`src/rtl/usbls_pkg.sv`:
```
// Shared constants, state encoding and the reflected CRC16 byte step
// for the USB CRC16 streaming block.
package usbls_pkg;

    localparam logic [15:0] CRC16_POLY_REFL = 16'hA001;
    localparam logic [15:0] CRC16_INIT      = 16'hFFFF;
    localparam logic [15:0] CRC16_RESIDUE   = 16'hB001;

    typedef enum logic {
        IDLE,
        ACTIVE
    } state_t;

    // One byte, LSB first, right-shifting register.
    function automatic logic [15:0] crc16_byte(
        input logic [15:0] crc,
        input logic [7:0]  din
    );
        logic [15:0] c;
        c = crc ^ {8'h00, din};
        for (int i = 0; i < 8; i++) begin
            c = c[0] ? ((c >> 1) ^ CRC16_POLY_REFL) : (c >> 1);
        end
        return c;
    endfunction

endpackage

```
`src/rtl/usbls_crc16_byte.sv`:
```
// Combinational single-byte CRC16 step; chained once per lane by the top.
module usbls_crc16_byte
    import usbls_pkg::*;
(
    input  logic [15:0] crc_in,
    input  logic [7:0]  din,
    output logic [15:0] crc_out
);

    assign crc_out = crc16_byte(crc_in, din);

endmodule

```
`src/rtl/usbls_crc16_stream.sv`:
```
// Multi-lane USB CRC16 generator/checker with sop/eop framing and a
// one-deep result register on the output handshake.
module usbls_crc16_stream
    import usbls_pkg::*;
#(
    parameter int          LANES   = 8,
    parameter logic [15:0] INIT    = CRC16_INIT,
    parameter logic [15:0] RESIDUE = CRC16_RESIDUE,
    localparam int         BW      = $clog2(LANES + 1)
) (
    input  logic                 clk,
    input  logic                 rst,
    input  logic                 s_valid,
    output logic                 s_ready,
    input  logic [8*LANES-1:0]   s_data,
    input  logic [BW-1:0]        s_bytes,
    input  logic                 s_sop,
    input  logic                 s_eop,
    output logic                 m_valid,
    input  logic                 m_ready,
    output logic [15:0]          m_crc,
    output logic                 m_crc_ok,
    output logic                 m_err
);

    state_t      state;
    logic [15:0] crc;
    logic        err;

    logic [15:0] taps [LANES+1];
    logic [15:0] next;
    logic [BW-1:0] sel;
    logic        over;
    logic        process;
    logic        pkt_err;
    logic        accept;

    assign s_ready = !m_valid || m_ready;
    assign accept  = s_valid && s_ready;
    assign taps[0] = s_sop ? INIT : crc;

    for (genvar i = 0; i < LANES; i++) begin : g_lane
        usbls_crc16_byte u_byte (
            .crc_in  (taps[i]),
            .din     (s_data[8*i +: 8]),
            .crc_out (taps[i+1])
        );
    end

    always_comb begin
        over = s_bytes > BW'(LANES);
        sel  = over ? BW'(LANES) : s_bytes;
        next = taps[0];
        for (int i = 1; i <= LANES; i++) begin
            if (sel == BW'(i)) next = taps[i];
        end
        // A sop always restarts; outside a packet only sop beats count.
        process = s_sop || (state == ACTIVE);
        pkt_err = err || over
               || ((s_bytes == '0) && !s_eop)
               || (s_sop && (state == ACTIVE));
    end

    always_ff @(posedge clk or posedge rst) begin
        if (rst) begin
            state    <= IDLE;
            crc      <= INIT;
            err      <= 1'b0;
            m_valid  <= 1'b0;
            m_crc    <= 16'h0000;
            m_crc_ok <= 1'b0;
            m_err    <= 1'b0;
        end else begin
            if (m_ready) m_valid <= 1'b0;
            if (accept) begin
                if (!process) begin
                    err <= 1'b1;
                end else if (s_eop) begin
                    m_valid  <= 1'b1;
                    m_crc    <= ~next;
                    m_crc_ok <= (next == RESIDUE);
                    m_err    <= pkt_err;
                    err      <= 1'b0;
                    crc      <= INIT;
                    state    <= IDLE;
                end else begin
                    crc   <= next;
                    err   <= pkt_err;
                    state <= ACTIVE;
                end
            end
        end
    end

endmodule

```
`config.mk`:
```
export PLATFORM = ihp-sg13g2
export DESIGN_NAME = usbls_crc16_stream
export DESIGN_NICKNAME = d
export VERILOG_FILES = /design/src/rtl/usbls_pkg.sv /design/src/rtl/usbls_crc16_byte.sv /design/src/rtl/usbls_crc16_stream.sv
export SDC_FILE = /design/constraint.sdc
export NUM_CORES = 1
export LEC_CHECK = 0
export BUFFER_PORTS_ARGS = -buffer_cell sg13g2_buf_2
export CORE_MARGIN = 20
export CORE_UTILIZATION = 35
export DETAILED_ROUTE_END_ITERATION = 8
export PLACE_DENSITY = 0.65
export SLEW_MARGIN = 0
export SYNTH_ARGS = -nofsm -noshare
export SYNTH_HDL_FRONTEND = slang
export SYNTH_HIERARCHICAL = 1
export SYNTH_SLANG_ARGS = --single-unit
```
`constraint.sdc`:
```
create_clock -name clk -period 10.57 [get_ports clk]
set_input_delay 2.114 -clock clk [delete_from_list [all_inputs] [get_ports clk]]
set_output_delay 2.114 -clock clk [all_outputs]
set_load 0.03 [all_outputs]
```
`ihp-sg13g2_excerpts/config.mk`:
```
# From ihp-sg13g2/config.mk (excerpt)
# A value set with ?= is a default, which the design's own settings replace.
export DONT_USE_CELLS += \
sg13g2_lgcp_1 \
sg13g2_sighold \
sg13g2_slgcp_1 \
sg13g2_dfrbp_2
export MIN_ROUTING_LAYER    ?= Metal2
export MAX_ROUTING_LAYER    ?= Metal5
```
`ihp-sg13g2_excerpts/tech.lef`:
```
# From ihp-sg13g2/lef/sg13g2_tech.lef (excerpt)
LAYER Metal1
  TYPE ROUTING ;
  DIRECTION HORIZONTAL ;
  PITCH 0.42 ;
  WIDTH 0.16 ;
END Metal1
LAYER Metal2
  TYPE ROUTING ;
  DIRECTION VERTICAL ;
  PITCH 0.48 ;
  WIDTH 0.20 ;
END Metal2
LAYER Metal3
  TYPE ROUTING ;
  DIRECTION HORIZONTAL ;
  PITCH 0.42 ;
  WIDTH 0.20 ;
END Metal3
LAYER Metal4
  TYPE ROUTING ;
  DIRECTION VERTICAL ;
  PITCH 0.48 ;
  WIDTH 0.20 ;
END Metal4
LAYER Metal5
  TYPE ROUTING ;
  DIRECTION HORIZONTAL ;
  PITCH 0.42 ;
  WIDTH 0.20 ;
END Metal5
# From ihp-sg13g2/lef/sg13g2_stdcell.lef (excerpt)
SITE CoreSite
  CLASS CORE ;
  SIZE 0.48 BY 3.78 ;
END CoreSite
```
`ihp-sg13g2_excerpts/setRC.tcl`:
```
# From ihp-sg13g2/setRC.tcl (excerpt)
# kohm/um and pF/um, for estimates until the routed wires are extracted.
set_layer_rc -layer Metal2 -resistance 2.53519E-03 -capacitance 1.69121E-04
set_layer_rc -layer Metal3 -resistance 1.54329E-03 -capacitance 1.82832E-04
set_layer_rc -layer Metal4 -resistance 6.31424E-04 -capacitance 1.66454E-04
set_layer_rc -layer Metal5 -resistance 6.84051E-04 -capacitance 8.57431E-05
set_wire_rc -signal -resistance 2.07259E-03 -capacitance 1.73072E-04
set_wire_rc -clock -resistance 2.48603E-03 -capacitance 1.44812E-04
```
`ihp-sg13g2_excerpts/cells.lib`:
```
/* An excerpt, not the whole library; the values are those that the flow read. It holds, for a
   selection of cell families, the type with the most instances after synthesis (run 1). It also
   covers part of the worst setup path after layout (run 1). Delay tables are given for some arcs of
   that path, cut to the rows and columns near its slews and loads. Further tables are examples,
   with their first few index points only. Everything else is left out. */
/* ihp-sg13g2/lib/sg13g2_stdcell_typ_1p20V_25C.lib */
library (sg13g2_stdcell_typ_1p20V_25C) {
  delay_model : table_lookup;
  capacitive_load_unit (1,pf);
  leakage_power_unit : "1pW";
  time_unit : "1ns";
  voltage_unit : "1V";
  nom_temperature : 25;
  nom_voltage : 1.2;
  operating_conditions (sg13g2_stdcell_typ_1p20V_25C) {
    process : 1;
    temperature : 25;
    voltage : 1.2;
  }
  power_lut_template (POWER_7x7ds1) {
    variable_1 : input_transition_time;
    variable_2 : total_output_net_capacitance;
  }
  lu_table_template (TIMING_DELAY_7x7ds1) {
    variable_1 : input_net_transition;
    variable_2 : total_output_net_capacitance;
  }
  cell (sg13g2_buf_1) {
    area : 7.2576;
    cell_leakage_power : 110.317;
    pin (X) {
      direction : "output";
      function : "A";
      max_capacitance : 0.3;
      timing () {
        related_pin : "A";
        timing_sense : positive_unate;
        timing_type : combinational;
        cell_rise (TIMING_DELAY_7x7ds1) {
          index_1 ("0.0186, 0.0966, 0.174");
          index_2 ("0.001, 0.0234, 0.039");
          values ( \
            "0.0497009, 0.115315, 0.158891", \
            "0.0829743, 0.149228, 0.192875", \
            "0.103788, 0.170779, 0.214343" \
          );
        }
      }
    }
    pin (A) {
      direction : "input";
      capacitance : 0.00226339;
      rise_capacitance : 0.00229273;
      fall_capacitance : 0.00223405;
    }
  }
  cell (sg13g2_o21ai_1) {
    area : 9.072;
    cell_leakage_power : 126.64;
    pin (Y) {
      direction : "output";
      function : "!((A1+A2)*B1)";
      max_capacitance : 0.3;
      timing () {
        related_pin : "A2";
        timing_sense : negative_unate;
        timing_type : combinational;
        cell_rise (TIMING_DELAY_7x7ds1) {
          index_1 ("0.0186, 0.0966");
          index_2 ("0.001, 0.0234");
          values ( \
            "0.0584838, 0.216364", \
            "0.0878974, 0.251992" \
          );
        }
      }
    }
    pin (A1) {
      direction : "input";
      capacitance : 0.00337155;
      rise_capacitance : 0.00346418;
      fall_capacitance : 0.00327892;
    }
    pin (A2) {
      direction : "input";
      capacitance : 0.0033406;
      rise_capacitance : 0.00352754;
      fall_capacitance : 0.00315366;
    }
    pin (B1) {
      direction : "input";
      capacitance : 0.00320963;
      rise_capacitance : 0.00329962;
      fall_capacitance : 0.00311964;
    }
  }
  cell (sg13g2_or4_1) {
    area : 14.5152;
    pin (X) {
      direction : "output";
      function : "(A+B+C+D)";
      max_capacitance : 0.3;
      timing () {
        related_pin : "D";
        timing_sense : positive_unate;
        timing_type : combinational;
        cell_fall (TIMING_DELAY_7x7ds1) {
          index_1 ("0.0186, 0.0966");
          index_2 ("0.001, 0.0234");
          values ( \
            "0.140717, 0.227439", \
            "0.166576, 0.253652" \
          );
        }
      }
    }
    pin (A) {
      direction : "input";
      capacitance : 0.00258785;
      rise_capacitance : 0.00260102;
      fall_capacitance : 0.00257468;
    }
    pin (B) {
      direction : "input";
      capacitance : 0.00249715;
      rise_capacitance : 0.00253225;
      fall_capacitance : 0.00246206;
    }
    pin (C) {
      direction : "input";
      capacitance : 0.00246439;
      rise_capacitance : 0.00251537;
      fall_capacitance : 0.00241342;
    }
    pin (D) {
      direction : "input";
      capacitance : 0.00238229;
      rise_capacitance : 0.00248657;
      fall_capacitance : 0.00227801;
    }
  }
  cell (sg13g2_xnor2_1) {
    area : 14.5152;
    cell_leakage_power : 194.767;
    pin (Y) {
      direction : "output";
      function : "!(A^B)";
      max_capacitance : 0.3;
      timing () {
        related_pin : "B";
        timing_sense : non_unate;
        timing_type : combinational;
        cell_rise (TIMING_DELAY_7x7ds1) {
          index_1 ("0.0966, 0.174");
          index_2 ("0.001, 0.0234");
          values ( \
            "0.0754391, 0.216223", \
            "0.0931871, 0.250497" \
          );
        }
      }
      internal_power () {
        related_pin : "B";
        rise_power (POWER_7x7ds1) {
          index_1 ("0.0186, 0.0966");
          index_2 ("0.001, 0.0234");
          values ( \
            "0.00795466, 0.0079216", \
            "0.00761747, 0.00777512" \
          );
        }
      }
    }
    pin (A) {
      direction : "input";
      capacitance : 0.00562179;
      rise_capacitance : 0.00565498;
      fall_capacitance : 0.0055886;
    }
    pin (B) {
      direction : "input";
      capacitance : 0.00508831;
      rise_capacitance : 0.00510961;
      fall_capacitance : 0.00506701;
    }
  }
}
```
# The excerpt's cells in the synthesized netlist (run 1)
[synth_cells_by_type] lib_cell="xnor2_1" count=144 total_area_um2=2090.2
[synth_cells_by_type] lib_cell="o21ai_1" count=69 total_area_um2=626.0
[synth_cells_by_type] lib_cell="buf_1" count=49 total_area_um2=355.6
[synth_cells_by_type] lib_cell="or4_1" count=2 total_area_um2=29.0
[synth_cells_by_type] lib_cell="types not in the excerpt (34)" count=436 total_area_um2=6160.2
[synth_cells_by_type] lib_cell="all cells" count=700 total_area_um2=9261.0

# Cell delays on the worst setup path of the routed design (run 1)
# With extracted wires. A load is pins plus wire; the timer also models wire resistance, so a delay can differ from the table's value at that load.
[layout_path_start] path_type="input to register" port_arrival_ns=2.1140
[layout_path_arcs] lib_cell="buf_2" pins="A -> X" edge_in_out="rise -> rise" wire_delay_in_ns=0.0001 input_transition_ns=0.0001 output_load_pF=0.0181 cell_delay_ns=0.0731
[layout_path_arcs] lib_cell="buf_1" pins="A -> X" edge_in_out="rise -> rise" wire_delay_in_ns=0.0004 input_transition_ns=0.0463 output_load_pF=0.0249 cell_delay_ns=0.1313
[layout_path_arcs] lib_cell="buf_1" pins="A -> X" edge_in_out="rise -> rise" wire_delay_in_ns=0.0002 input_transition_ns=0.1075 output_load_pF=0.0232 cell_delay_ns=0.1515
[layout_path_arcs] lib_cell="nand2b_1" pins="A_N -> Y" edge_in_out="rise -> rise" wire_delay_in_ns=0.0001 input_transition_ns=0.1012 output_load_pF=0.0123 cell_delay_ns=0.1201
[layout_path_arcs] lib_cell="xnor2_1" pins="A -> Y" edge_in_out="rise -> rise" wire_delay_in_ns=0.0001 input_transition_ns=0.0652 output_load_pF=0.0138 cell_delay_ns=0.1479
[layout_path_arcs] lib_cell="xnor2_1" pins="B -> Y" edge_in_out="rise -> rise" wire_delay_in_ns=0.0001 input_transition_ns=0.1409 output_load_pF=0.0132 cell_delay_ns=0.1673
[layout_path_arcs] lib_cell="xor2_1" pins="B -> X" edge_in_out="rise -> rise" wire_delay_in_ns=0.0001 input_transition_ns=0.1468 output_load_pF=0.0126 cell_delay_ns=0.1874
[layout_path_arcs] lib_cell="xnor2_1" pins="B -> Y" edge_in_out="rise -> rise" wire_delay_in_ns=0.0001 input_transition_ns=0.1431 output_load_pF=0.0186 cell_delay_ns=0.2041
[layout_path_arcs] lib_cell="xor2_1" pins="B -> X" edge_in_out="rise -> rise" wire_delay_in_ns=0.0005 input_transition_ns=0.1887 output_load_pF=0.0121 cell_delay_ns=0.1951
[layout_path_arcs] lib_cell="xnor2_1" pins="A -> Y" edge_in_out="rise -> rise" wire_delay_in_ns=0.0001 input_transition_ns=0.1308 output_load_pF=0.0133 cell_delay_ns=0.1670
[layout_path_arcs] lib_cell="xnor2_1" pins="B -> Y" edge_in_out="rise -> rise" wire_delay_in_ns=0.0001 input_transition_ns=0.1407 output_load_pF=0.0124 cell_delay_ns=0.1618
[layout_path_arcs] lib_cell="xor2_1" pins="B -> X" edge_in_out="rise -> rise" wire_delay_in_ns=0.0000 input_transition_ns=0.1452 output_load_pF=0.0126 cell_delay_ns=0.1869
[layout_path_arcs] lib_cell="(+26 left out)"
[layout_path_arcs] lib_cell="xor2_1" pins="B -> X" edge_in_out="rise -> rise" wire_delay_in_ns=0.0002 input_transition_ns=0.1640 output_load_pF=0.0129 cell_delay_ns=0.1942
[layout_path_arcs] lib_cell="xnor2_1" pins="B -> Y" edge_in_out="rise -> rise" wire_delay_in_ns=0.0001 input_transition_ns=0.1378 output_load_pF=0.0118 cell_delay_ns=0.1568
[layout_path_arcs] lib_cell="xnor2_1" pins="A -> Y" edge_in_out="rise -> rise" wire_delay_in_ns=0.0001 input_transition_ns=0.1357 output_load_pF=0.0099 cell_delay_ns=0.1469
[layout_path_arcs] lib_cell="xor2_1" pins="B -> X" edge_in_out="rise -> rise" wire_delay_in_ns=0.0001 input_transition_ns=0.1268 output_load_pF=0.0114 cell_delay_ns=0.1749
[layout_path_arcs] lib_cell="xnor2_1" pins="A -> Y" edge_in_out="rise -> rise" wire_delay_in_ns=0.0002 input_transition_ns=0.1266 output_load_pF=0.0114 cell_delay_ns=0.1541
[layout_path_arcs] lib_cell="xor2_1" pins="B -> X" edge_in_out="rise -> rise" wire_delay_in_ns=0.0001 input_transition_ns=0.1288 output_load_pF=0.0049 cell_delay_ns=0.1379
[layout_path_arcs] lib_cell="a22oi_1" pins="A2 -> Y" edge_in_out="rise -> fall" wire_delay_in_ns=0.0001 input_transition_ns=0.0821 output_load_pF=0.0056 cell_delay_ns=0.0935
[layout_path_arcs] lib_cell="o21ai_1" pins="B1 -> Y" edge_in_out="fall -> rise" wire_delay_in_ns=0.0000 input_transition_ns=0.0766 output_load_pF=0.0029 cell_delay_ns=0.0518
[layout_path_arcs] lib_cell="nand2b_1" pins="A_N -> Y" edge_in_out="rise -> rise" wire_delay_in_ns=0.0000 input_transition_ns=0.0828 output_load_pF=0.0213 cell_delay_ns=0.1390
[layout_path_arcs] lib_cell="nand2_1" pins="B -> Y" edge_in_out="rise -> fall" wire_delay_in_ns=0.0003 input_transition_ns=0.1040 output_load_pF=0.0031 cell_delay_ns=0.0709
[layout_path_arcs] lib_cell="or4_1" pins="D -> X" edge_in_out="fall -> fall" wire_delay_in_ns=0.0000 input_transition_ns=0.0732 output_load_pF=0.0040 cell_delay_ns=0.1704
[layout_path_arcs] lib_cell="o21ai_1" pins="A2 -> Y" edge_in_out="fall -> rise" wire_delay_in_ns=0.0000 input_transition_ns=0.0464 output_load_pF=0.0016 cell_delay_ns=0.0733
[layout_path_end] arrival_ns=10.1311 t_required_ns=10.6147 setup_slack_ns=0.4837

==> run_results.csv, run 1 <==
group,metric,value,unit
global_routing,grt_pass1_wl,37100,um
clock_network,clock_path_buffers,2,
routing,first_iter_violations,552,
routing,postRouteAntennaNets,0,
run,drv_cap,0,
yosys,syn_nets,774,
final_layout,seq_area,1810,um^2
sta,clock_skew,0.00280,ns
routing,routed_wirelength,25500,um
sta,drv_fanout,0,
critical_path,crit_top_cell,"xnor2_1",
final_layout,nNetsFinal,862,
global_routing,grt_overflow_total,0,
yosys,ys_seq_elements,37,
clock_network,clkSlewWorstSetupHoldPaths,0.03,ns
die,fp.dieW,203,um
critical_path,critPathMaxFanout,7,
die,fp.dieH,203,um
final_layout,fill_cells,1741,
critical_path,cpMaxStageDelayCell,"xnor2_1",
global_routing,antenna_found_initial,0,
global_routing,grt_pass1_vias,5183,
final_layout,final_layout_size_suffix_gt1_frac,0.148,
placement,gp_congestion,0.529,
sta,slew_violations,0,
clock_network,cts-resized-gates,0,
sta,slew-limit-headroom,0.829,
final_layout,stdcell_area,9840,um^2
routing,drc,0,
final_layout,syn_to_final_growth,6.25,%
sta,period_minus_slack,10.09,ns
clock_network,cts_tree,"done",
routing,viasPerCell,6.53,
routing,post_drt_wl_per_cell,32.4,um
sta,hold_violations,0,
final_layout,num_antenna_cells,0,
sta,setup_viol,0,
clock_network,cts_sinks,37,
placement,dpl_cell_area,9490,um^2
die,ioPinCount,94,
die,initial_core_util,0.360,
clock_network,cts-root-buf,"buf_8",
critical_path,cp.arrival,10.13,ns
final_layout,multi_input_area,6310,um^2
yosys,yosysMostFrequentCell,"xnor2_1",
final_layout,final_cells,789,
routing,first_pass_iters,5,
critical_path,timing.critical_path.slowest_cell_delay,0.21,ns
routing,num_vias,5154,
critical_path,crit_family,"XOR/XNOR gates",
yosys,synth.top_cell.area_share,0.226,
worst_hold_path,hold_depth,2,
yosys,yosysTopAreaCell,"xnor2_1",
worst_hold_path,hp-class,"flip-flop to flip-flop",
die,die_area,41100,um^2
placement,hpwlAfterDp,22000,um
yosys,synth.distinct_cells,38,
clock_network,insertion_delay,0.17,ns
critical_path,crit_type,"input pin to flip-flop",
sta,timing.fmax,99.1,MHz
sta,worstMarginPinSlew,0.430,ns
final_layout,utilization,0.382,
clock_network,post-cts-setup-buffer-count,0,
yosys,synth_area,9260,um^2
die,nWellTaps,0,
die,core,25800,um^2
critical_path,cp.required,10.61,ns
placement,placed_cells,760,
critical_path,critical_path_cell_count,50,
outcome,status,"finished, final reports clean",
placement,portBuffers,93,
clock_network,h-tree-depth,3,
critical_path,cp-start-kind,"input pin",
critical_path,r2r_cells,47,
yosys,syn_avg_cell_area,13.2,um^2
yosys,syn_inst,700,
yosys,synth_warnings,11,
yosys,synth_area_leaders,"xnor2_1, dfrbpq_1, xor2_1",
global_routing,grtUsageTotal,0.0800,
global_routing,grt_max_degree,9,
critical_path,critPathBufInv,3,
clock_network,cts_buffers,9,
yosys,synth_commonest_cells,"xnor2_1, o21ai_1, buf_1",
critical_path,cp-end-kind,"flip-flop",
die,rows,42,
clock_network,hold_buffers,0,
sta,post-route-period-util,0.954,
yosys,ys.flop_type,"dfrbpq_1",
yosys,ys_seq_area_frac,0.196,
## stage by stage
step	TNS, ns	hold WS (ns)	setup slack (ns)
2_1_floorplan	0	0.260	1.27
3_3_place_gp	0	0.273	0.575
3_5_place_dp	0	0.276	0.00798
4_1_cts	0	0.285	0.149
5_1_grt	-0.0765	0.300	-0.0765
6_report	0	0.281	0.484
## cell usage in the layout (no fill, tap or decap), types with 8 or more instances in the layout
cell type,n
xor2_1,48
mux2_1,11
xnor2_1,144
a21o_1,13
nor2b_1,8
nand2b_1,32
buf_8,9
inv_1,31
a22oi_1,40
a221oi_1,13
nor2_1,31
and2_1,10
a21oi_1,31
nor3_1,11
nand3_1,10
buf_2,93
buf_1,66
dfrbpq_1,37
nand2_1,44
o21ai_1,69
## worst register-to-register path: cells and delay by family, from the launching register on
| kind | cells | stage delay [ns] |
|---|---|---|
| flops | 1 | 0.19 |
| xor+xnor | 40 | 7.01 |
| compound gates | 3 | 0.21 |
| simple gates | 4 | 0.47 |
## final cells by class
type | count | area share
Clock buffer | 9 | 0.0216
Clock inverter | 3 | 0.00166
Inverter | 30 | 0.0170
Multi-Input combinational cell | 551 | 0.641
Sequential cell | 37 | 0.184
Timing Repair Buffer | 159 | 0.134
## final timing paths
| check | to | start | slack [ns] |
|---|---|---|---|
| min | m_crc[11]$_DFFE_PP0P_ | m_crc[11]$_DFFE_PP0P_ | 0.28 |
| max in group asynchronous | m_crc[14]$_DFFE_PP0P_ | rst | 7.53 |
| min reg2reg | m_crc[11]$_DFFE_PP0P_ | m_crc[11]$_DFFE_PP0P_ | 0.28 |
| max | m_crc_ok$_DFFE_PP0P_ | s_sop | 0.48 |
| max reg2reg | m_crc_ok$_DFFE_PP0P_ | crc[3]$_DFFE_PP1P_ | 2.50 |
| min in group asynchronous | state$_DFFE_PP0P_ | rst | 2.27 |
## flip-flops by register name, summed over array words and instances (netlist names)
signal    count
m_valid       1
m_crc        16
m_crc_ok      1
m_err         1
state         1
err           1
crc          16
## cells by family after synthesis
logic type / Yosys count / synth area share
AND/OR/NAND/NOR: 179 / 0.170
buffers and inverters: 112 / 0.123
multiplexers: 12 / 0.0237
XOR/XNOR: 192 / 0.301
flip-flops: 37 / 0.196
AO/OA/AOI/OAI: 168 / 0.186
## per-layer routing
metal	track usage	wire [um]	up-vias
Metal5	0	118	-
Metal4	0.00160	1450	14
Metal3	0.134	11800	222
Metal2	0.191	12200	2400
Metal1	-	-	2518
Power of run 1 is left out: the tool's default activity adds up to more than one toggle a clock period on the data nets, which glitch-free logic cannot reach.
==> run 2, diff against run 1 <==
CELL_PAD_IN_SITES_DETAIL_PLACEMENT = 1   (was unset)
CELL_PAD_IN_SITES_GLOBAL_PLACEMENT = 1   (was unset)
PLACE_DENSITY = 0.78   (was 0.65)
RECOVER_POWER = 100   (was unset)
==> run_results.csv, run 2 (synthesis gave the netlist of run 1 again) <==
group,metric,value,unit
critical_path,crit_type,"input pin to flip-flop",
global_routing,grtUsageTotal,0.0859,
clock_network,h-tree-depth,3,
routing,post_drt_wl_per_cell,34.7,um
clock_network,cts_sinks,37,
sta,hold_violations,0,
placement,hpwlAfterDp,23600,um
critical_path,rr_startpoint,"crc[4]$_DFFE_PP1P_",
sta,timing.fmax,99.1,MHz
routing,viasPerCell,6.52,
final_layout,nNetsFinal,863,
routing,metal3_length,12300,um
critical_path,r2r_cells,47,
global_routing,grt_pass1_vias,5301,
outcome,status,"finished, final reports clean",
sta,fin_setup_tns,0,ns
clock_network,cts-root-buf,"buf_8",
global_routing,grt_pass1_wl,40100,um
sta,timing.hold.ws,0.279,ns
final_layout,num_antenna_cells,0,
routing,first_iter_violations,375,
critical_path,cp-end-kind,"flip-flop",
worst_hold_path,hp-class,"flip-flop to flip-flop",
critical_path,regToRegEndpoint,"m_crc_ok$_DFFE_PP0P_",
placement,portBuffers,93,
worst_hold_path,hold_start,"m_crc[3]$_DFFE_PP0P_",
critical_path,cp.arrival,10.13,ns
final_layout,stdcell_area,9810,um^2
placement,dpl_cell_area,9490,um^2
critical_path,timing.critical_path.slowest_cell_delay,0.22,ns
sta,post-route-period-util,0.955,
sta,setup_viol,0,
clock_network,clock_path_buffers,2,
routing,num_vias,5147,
die,nWellTaps,0,
critical_path,cp-start-kind,"input pin",
die,ioPinCount,94,
die,core,25800,um^2
clock_network,hold_buffers,0,
final_layout,final_common_cell,"xnor2_1",
sta,slew-limit-headroom,0.803,
clock_network,cts_tree,"done",
sta,period_minus_slack,10.09,ns
worst_hold_path,hold_depth,2,
routing,postRouteAntennaNets,0,
final_layout,final_cell_mix,"xnor2_1, buf_1, buf_2, o21ai_1, xor2_1",
critical_path,reg2reg_setup_slack,2.39,ns
clock_network,clkSlewWorstSetupHoldPaths,0.03,ns
sta,worstMarginPinSlew,0.493,ns
die,fp.dieH,203,um
global_routing,antenna_found_initial,0,
sta,drv_fanout,0,
die,rows,42,
global_routing,grt_max_degree,9,
die,fp.dieW,203,um
clock_network,insertion_delay,0.17,ns
final_layout,final_layout_size_suffix_gt1_frac,0.122,
routing,routed_wirelength,27400,um
final_layout,syn_to_final_growth,5.92,%
routing,drc,0,
worst_hold_path,min_to,"m_crc[3]$_DFFE_PP0P_",
sta,clock_skew,0.00199,ns
critical_path,cp.required,10.61,ns
routing,metal2_length,14000,um
critical_path,cpMaxStageDelayCell,"xnor2_1",
placement,gp_congestion,0.527,
run,drv_cap,0,
clock_network,cts_buffers,9,
global_routing,grt_overflow_total,0,
final_layout,reg.largest.list,"crc (16), m_crc (16)",
routing,metal4_length,1160,um
critical_path,crit_top_cell,"xnor2_1",
routing,first_pass_iters,4,
critical_path,critPathMaxFanout,8,
die,initial_core_util,0.360,
sta,slew_violations,0,
die,die_area,41100,um^2
## run 2: cell count changes in the layout (fill, tap and decap cells not counted)
cell	before	now
buf_1	66	88
buf_2	93	72
## run 2: final cells by class
class	count	area, um^2
timing repair buffer	160	1290
fill	1983	15900
inverter	30	167
clock buffer	9	212
sequential	37	1810
clock inverter	3	16.3
multi-input combinational	551	6310
## run 2: layer usage
metal   track usage  up-vias  part of all wire
Metal2        0.211     2438              0.51
Metal1            -     2518                 -
Metal4      0.00225        2             0.042
Metal5            0        -           0.00040
Metal3        0.138      189              0.45
## run 2: what timing repair did
item / 4_1_cts / 5_1_grt
setup buffers: 0 / 18
resized for setup: 0 / 0
setup endpoints to repair: 0 / 9
## run 2: critical path: cells and delay by family
kind / cells / cell delay (ns)
XOR/XNOR: 40 / 7.04
AND/OR/NAND/NOR: 4 / 0.50
buffers and inverters: 2 / 0.26
AO/OA/AOI/OAI: 3 / 0.24
## run 2: how the worst max path moves through the flow
stage               slack [ns]              endpoint  start
floorplan                 1.27  m_crc_ok$_DFFE_PP0P_  s_sop
global placement          0.68  m_crc_ok$_DFFE_PP0P_  s_sop
detailed placement        0.04  m_crc_ok$_DFFE_PP0P_  s_sop
CTS                       0.20  m_crc_ok$_DFFE_PP0P_  s_sop
global route             -0.15  m_crc_ok$_DFFE_PP0P_  s_sop
finish                    0.48  m_crc_ok$_DFFE_PP0P_  s_sop
## run 2: through the flow
stage | std cells | setup WS (ns) | utilization
final | 790 | 0.478 | 0.381
after CTS | 772 | 0.202 | 0.377
after global routing | 790 | -0.152 | 0.381
after floorplan | 700 | 1.27 | -
after global placement | 760 | 0.677 | 0.368
after detailed placement | 760 | 0.0404 | 0.368
Power of run 2 is left out for the same reason.
